==> config.mk <==
export PLATFORM = ihp-sg13g2
export DESIGN_NAME = multi_5x5
export DESIGN_NICKNAME = d
export VERILOG_FILES = /design/src/rtl/multi_pkg.sv /design/src/rtl/multi_fa.sv /design/src/rtl/multi_5x5.sv
export SDC_FILE = /design/constraint.sdc
export NUM_CORES = 1
export LEC_CHECK = 0
export BUFFER_PORTS_ARGS = -buffer_cell sg13g2_buf_2
export CORE_ASPECT_RATIO = 1.2
export CORE_UTILIZATION = 41
export DETAILED_ROUTE_END_ITERATION = 8
export SETUP_SLACK_MARGIN = 0.4
export SYNTH_ARGS = -nofsm -noshare
export SYNTH_HDL_FRONTEND = slang
export SYNTH_SLANG_ARGS = --single-unit
==> constraint.sdc <==
create_clock -name clock -period 4.5 [get_ports clock]
set_clock_uncertainty 0.05 [all_clocks]
set_input_delay 0.45 -clock clock [delete_from_list [all_inputs] [get_ports clock]]
set_output_delay 0.45 -clock clock [all_outputs]
set_load 0.1 [all_outputs]
==> src/rtl/multi_pkg.sv <==
// Shared constants for the multi_5x5 array multiplier and its benches.
package multi_pkg;

  localparam int unsigned WIDTH_DEF  = 5;
  localparam int unsigned PROD_W_DEF = 2 * WIDTH_DEF;

  function automatic int unsigned max_product(input int unsigned w);
    return ((2 ** w) - 1) * ((2 ** w) - 1);
  endfunction

  localparam int unsigned MAX_PROD_DEF = max_product(WIDTH_DEF);

endpackage

==> src/rtl/multi_fa.sv <==
// One-bit full adder: the cell from which the ripple rows are built.
module multi_fa (
  input  logic a,
  input  logic b,
  input  logic cin,
  output logic sum,
  output logic cout
);

  assign sum  = a ^ b ^ cin;
  assign cout = (a & b) | (cin & (a ^ b));

endmodule

==> src/rtl/multi_5x5.sv <==
// Unsigned array multiplier: AND partial products summed by ripple-carry rows,
// product registered once (one cycle latency, one product per cycle).
module multi_5x5
  import multi_pkg::*;
#(
  parameter int unsigned WIDTH = WIDTH_DEF
) (
  input  logic                 clock,
  input  logic                 resetn,
  input  logic [WIDTH-1:0]     a,
  input  logic [WIDTH-1:0]     b,
  output logic [2*WIDTH-1:0]   res,
  output logic                 res_valid
);

  logic [2*WIDTH-1:0] res_d;
  logic [2*WIDTH-1:0] res_q;
  logic               valid_q;

  // Row s adds partial product s to the previous row's running sum shifted
  // down one place; the bit that drops out is product bit s.
  for (genvar s = 0; s < WIDTH; s++) begin : g_row
    logic [WIDTH-1:0] pp;
    logic [WIDTH-1:0] sum;
    logic             cout;

    assign pp = a & {WIDTH{b[s]}};

    if (s == 0) begin : g_first
      assign sum  = pp;
      assign cout = 1'b0;
    end else begin : g_add
      logic [WIDTH-1:0] x;
      assign x = {g_row[s-1].cout, g_row[s-1].sum[WIDTH-1:1]};

      for (genvar j = 0; j < WIDTH; j++) begin : g_bit
        logic ci;
        logic co;
        if (j == 0) begin : g_c0
          assign ci = 1'b0;
        end else begin : g_cn
          assign ci = g_bit[j-1].co;
        end
        multi_fa u_fa (
          .a   (x[j]),
          .b   (pp[j]),
          .cin (ci),
          .sum (sum[j]),
          .cout(co)
        );
      end

      assign cout = g_bit[WIDTH-1].co;
    end

    assign res_d[s] = sum[0];
  end

  assign res_d[2*WIDTH-1:WIDTH] = {g_row[WIDTH-1].cout, g_row[WIDTH-1].sum[WIDTH-1:1]};

  always_ff @(posedge clock or negedge resetn) begin
    if (!resetn) begin
      res_q   <= '0;
      valid_q <= 1'b0;
    end else begin
      res_q   <= res_d;
      valid_q <= 1'b1;
    end
  end

  assign res       = res_q;
  assign res_valid = valid_q;

endmodule

==> impl_metrics.py <==
metrics = {
    "clock_tree": {
        "hold_buffers": 0,
        "cts_buffers": 3,
        "cts_max_path_buffers": 2,
        "root_buffer": "buf_4",
        "post-cts-setup-buffers": 0,
        "cts_sinks": 11,
        "cts_tree": "done",
        "cts.repair.resized": 0,
        "clk_pin_slew_ns": 0.04,
        "htreeDepth": 1,
    },
    "cells_and_area": {
        "post-route-util": 0.461,
        "layout_commonest_cell": "o21ai_1",
        "layout-drive-gt1-share": 0.120,
        "final_nets": 304,
        "antenna_cells": 0,
        "most-common-layout-cells": "o21ai_1 (29), nand2_1 (26), buf_1 (23)",
        "final_area_um2": 3290,
        "area_delta_synth_final_pct": 6.82,
        "finalNonFillerCells": 291,
    },
    "place": {
        "place_ws_ns": 1.25,
        "place_area_um2": 3250,
        "dp_cells": 287,
        "dpl.hpwl_um": 4940,
        "numPortBuffers": 22,
        "gp_congestion": 0.460,
    },
    "logic_synthesis": {
        "synth_xor_area_frac": 0.0800,
        "synth-seq-area-share": 0.175,
        "synth-simple-area-share": 0.379,
        "ys_ff_latch": 11,
        "ys.warnings.count": 1,
        "netlist.area_leader.share": 0.175,
        "syn_nets": 273,
        "synth.cell_area_um2": 3080,
        "synth_comb_area_leader": "simple AND/OR/NAND/NOR gates",
        "syn_avg_cell_area_um2": 11.8,
        "yosysUniqueCellTypes": 36,
        "synth_ff_type": "dfrbpq_1",
        "synth_top_area_cell": "dfrbpq_1",
        "synth_compound_area_frac": 0.253,
        "yosys-top-cells-area": "dfrbpq_1 (17%), o21ai_1 (8.5%), a21oi_1 (6.5%), nand2_1 (6.1%), xnor2_1 (6.1%)",
        "synthMuxAreaShare": 0.0235,
        "netlist_instances": 261,
    },
    "floorplan": {
        "ios": 23,
        "start_util": 0.432,
        "rows": 24,
        "core-area_um2": 7140,
        "dieWidth_um": 114,
        "die_area_um2": 14800,
        "die_h_um": 130,
        "n_tap_cell": 0,
    },
    "pwr": {
        "finalPower_mw": 0.413,
        "vdd_drop_max_mv": 0.827,
        "p_leak_nw": 249,
        "powerDensity_nw_per_um2": 125,
    },
    "timing": {
        "setup_ws_ns": 1.39,
        "setup_viol": 0,
        "worst_slew_pin_slew_ns": 0.380,
        "clock.fmax_mhz": 322,
        "drv_fanout": 0,
        "period_share": 0.690,
        "rsz0062_at_grt": "no",
        "tns_ns": 0,
        "fin_worst_hold_slack_ns": 0.421,
        "slew_headroom": 0.849,
        "finalMaxSlewViolations": 0,
        "period_needed_ns": 3.11,
        "hold_viol": 0,
    },
    "drt": {
        "drtAntennaViolNets": 0,
        "dr.pass1.iters": 4,
        "wl_metal3_um": 2560,
        "drt-vias-per-instance": 6.43,
        "route.detailed.drc": 0,
        "wl_per_cell_um": 20.6,
        "num_vias": 1870,
        "drt_iter0_markers": 126,
        "wl_metal4_um": 163,
        "metal2Wirelength_um": 3280,
        "wl_um": 6000,
    },
    "grt": {
        "grt_max_degree": 9,
        "grt_pass1_vias": 1743,
        "globalRouteTotalUtil": 0.0547,
        "grt_pass1_wl_um": 9900,
        "antenna_found_initial": 0,
        "grt_overflow": 0,
    },
    "setup_path": {
        "crit_fanout": 7,
        "slowest_stage": "a221oi_1",
        "end_kind": "register",
        "arrival_ns": 3.11,
        "slowest_delay_ns": 0.31,
        "required_ns": 4.50,
        "crit_type": "primary input to register",
        "cp-start-kind": "primary input",
        "crit_chain": "buf_2 > buf_1 > nand2_2 > xnor2_1 > a221oi_1 > nand2b_1 > o21ai_1 > nor4_2 > buf_1 > buf_1 > a21oi_2 > or2_1 > a221oi_1 > a21o_2 > a21oi_2 > a221oi_1 > and3_1",
    },
    "run": {
        "drv_cap": 0,
    },
    "status": {
        "status": "complete, no violations",
    },
    "worst_hold_path": {
        "hp-class": "primary input to async pin",
    },
}
-- kinds of logic (layout without fill, tap and decap cells) --
logic type,after synthesis,after routing
other,1,1
AO/OA/AOI/OAI,74,74
XOR/XNOR,17,17
AND/OR/NAND/NOR,123,123
buffers and inverters,31,61
flip-flops,11,11
multiplexers,4,4
-- power breakdown --
part           switching, mW  internal (mW)
registers            0.00234          0.156
logic                  0.149         0.0627
clock network         0.0182         0.0251
-- synthesized netlist by cell type (6+ instances only) --
library cell,instances
a21o_1,7
xnor2_1,13
a21oi_1,22
buf_2,6
nand3_1,13
inv_1,12
nand2_1,26
nor2_1,19
o21ai_1,29
nand2b_1,7
nor4_1,10
nand3b_1,6
buf_1,9
nor3_1,12
a221oi_1,11
dfrbpq_1,11
-- sequential cells by signal (all words and copies together) (netlist names) --
signal	cells
res_valid	1
res	10
-- routing by layer --
metal,vias to the layer above,part of all wire,GRT usage
Metal4,0,0.027,0
Metal1,1006,-,-
Metal3,43,0.43,0.0803
Metal5,-,0,0
Metal2,821,0.55,0.144
-- critical path: cells and delay by family --
family	cells	cell delay, ns
simple gates	5	0.76
compound gates	7	1.16
xor+xnor	1	0.13
buf+inv	4	0.59
-- layout make-up --
| type | instances | area, um^2 |
|---|---|---|
| fill | 472 | 3850 |
| multi-input combinational | 218 | 2270 |
| sequential | 11 | 539 |
| timing repair buffer | 45 | 367 |
| inverter | 12 | 65.3 |
| clock buffer | 3 | 43.5 |
| tie | 1 | 7.26 |
| clock inverter | 1 | 5.44 |
-- path summary, 6_finish.rpt --
path,endpoint,start,cells past startpoint,slack (ns)
setup / recovery,res[8],a[3],17,1.39
hold / removal,res[2],resetn,1,0.42
max in group asynchronous,res[8],resetn,2,3.72
min in group clock,res[9],b[4],2,0.46
No activity file was read; power rests on OpenSTA's default activity.
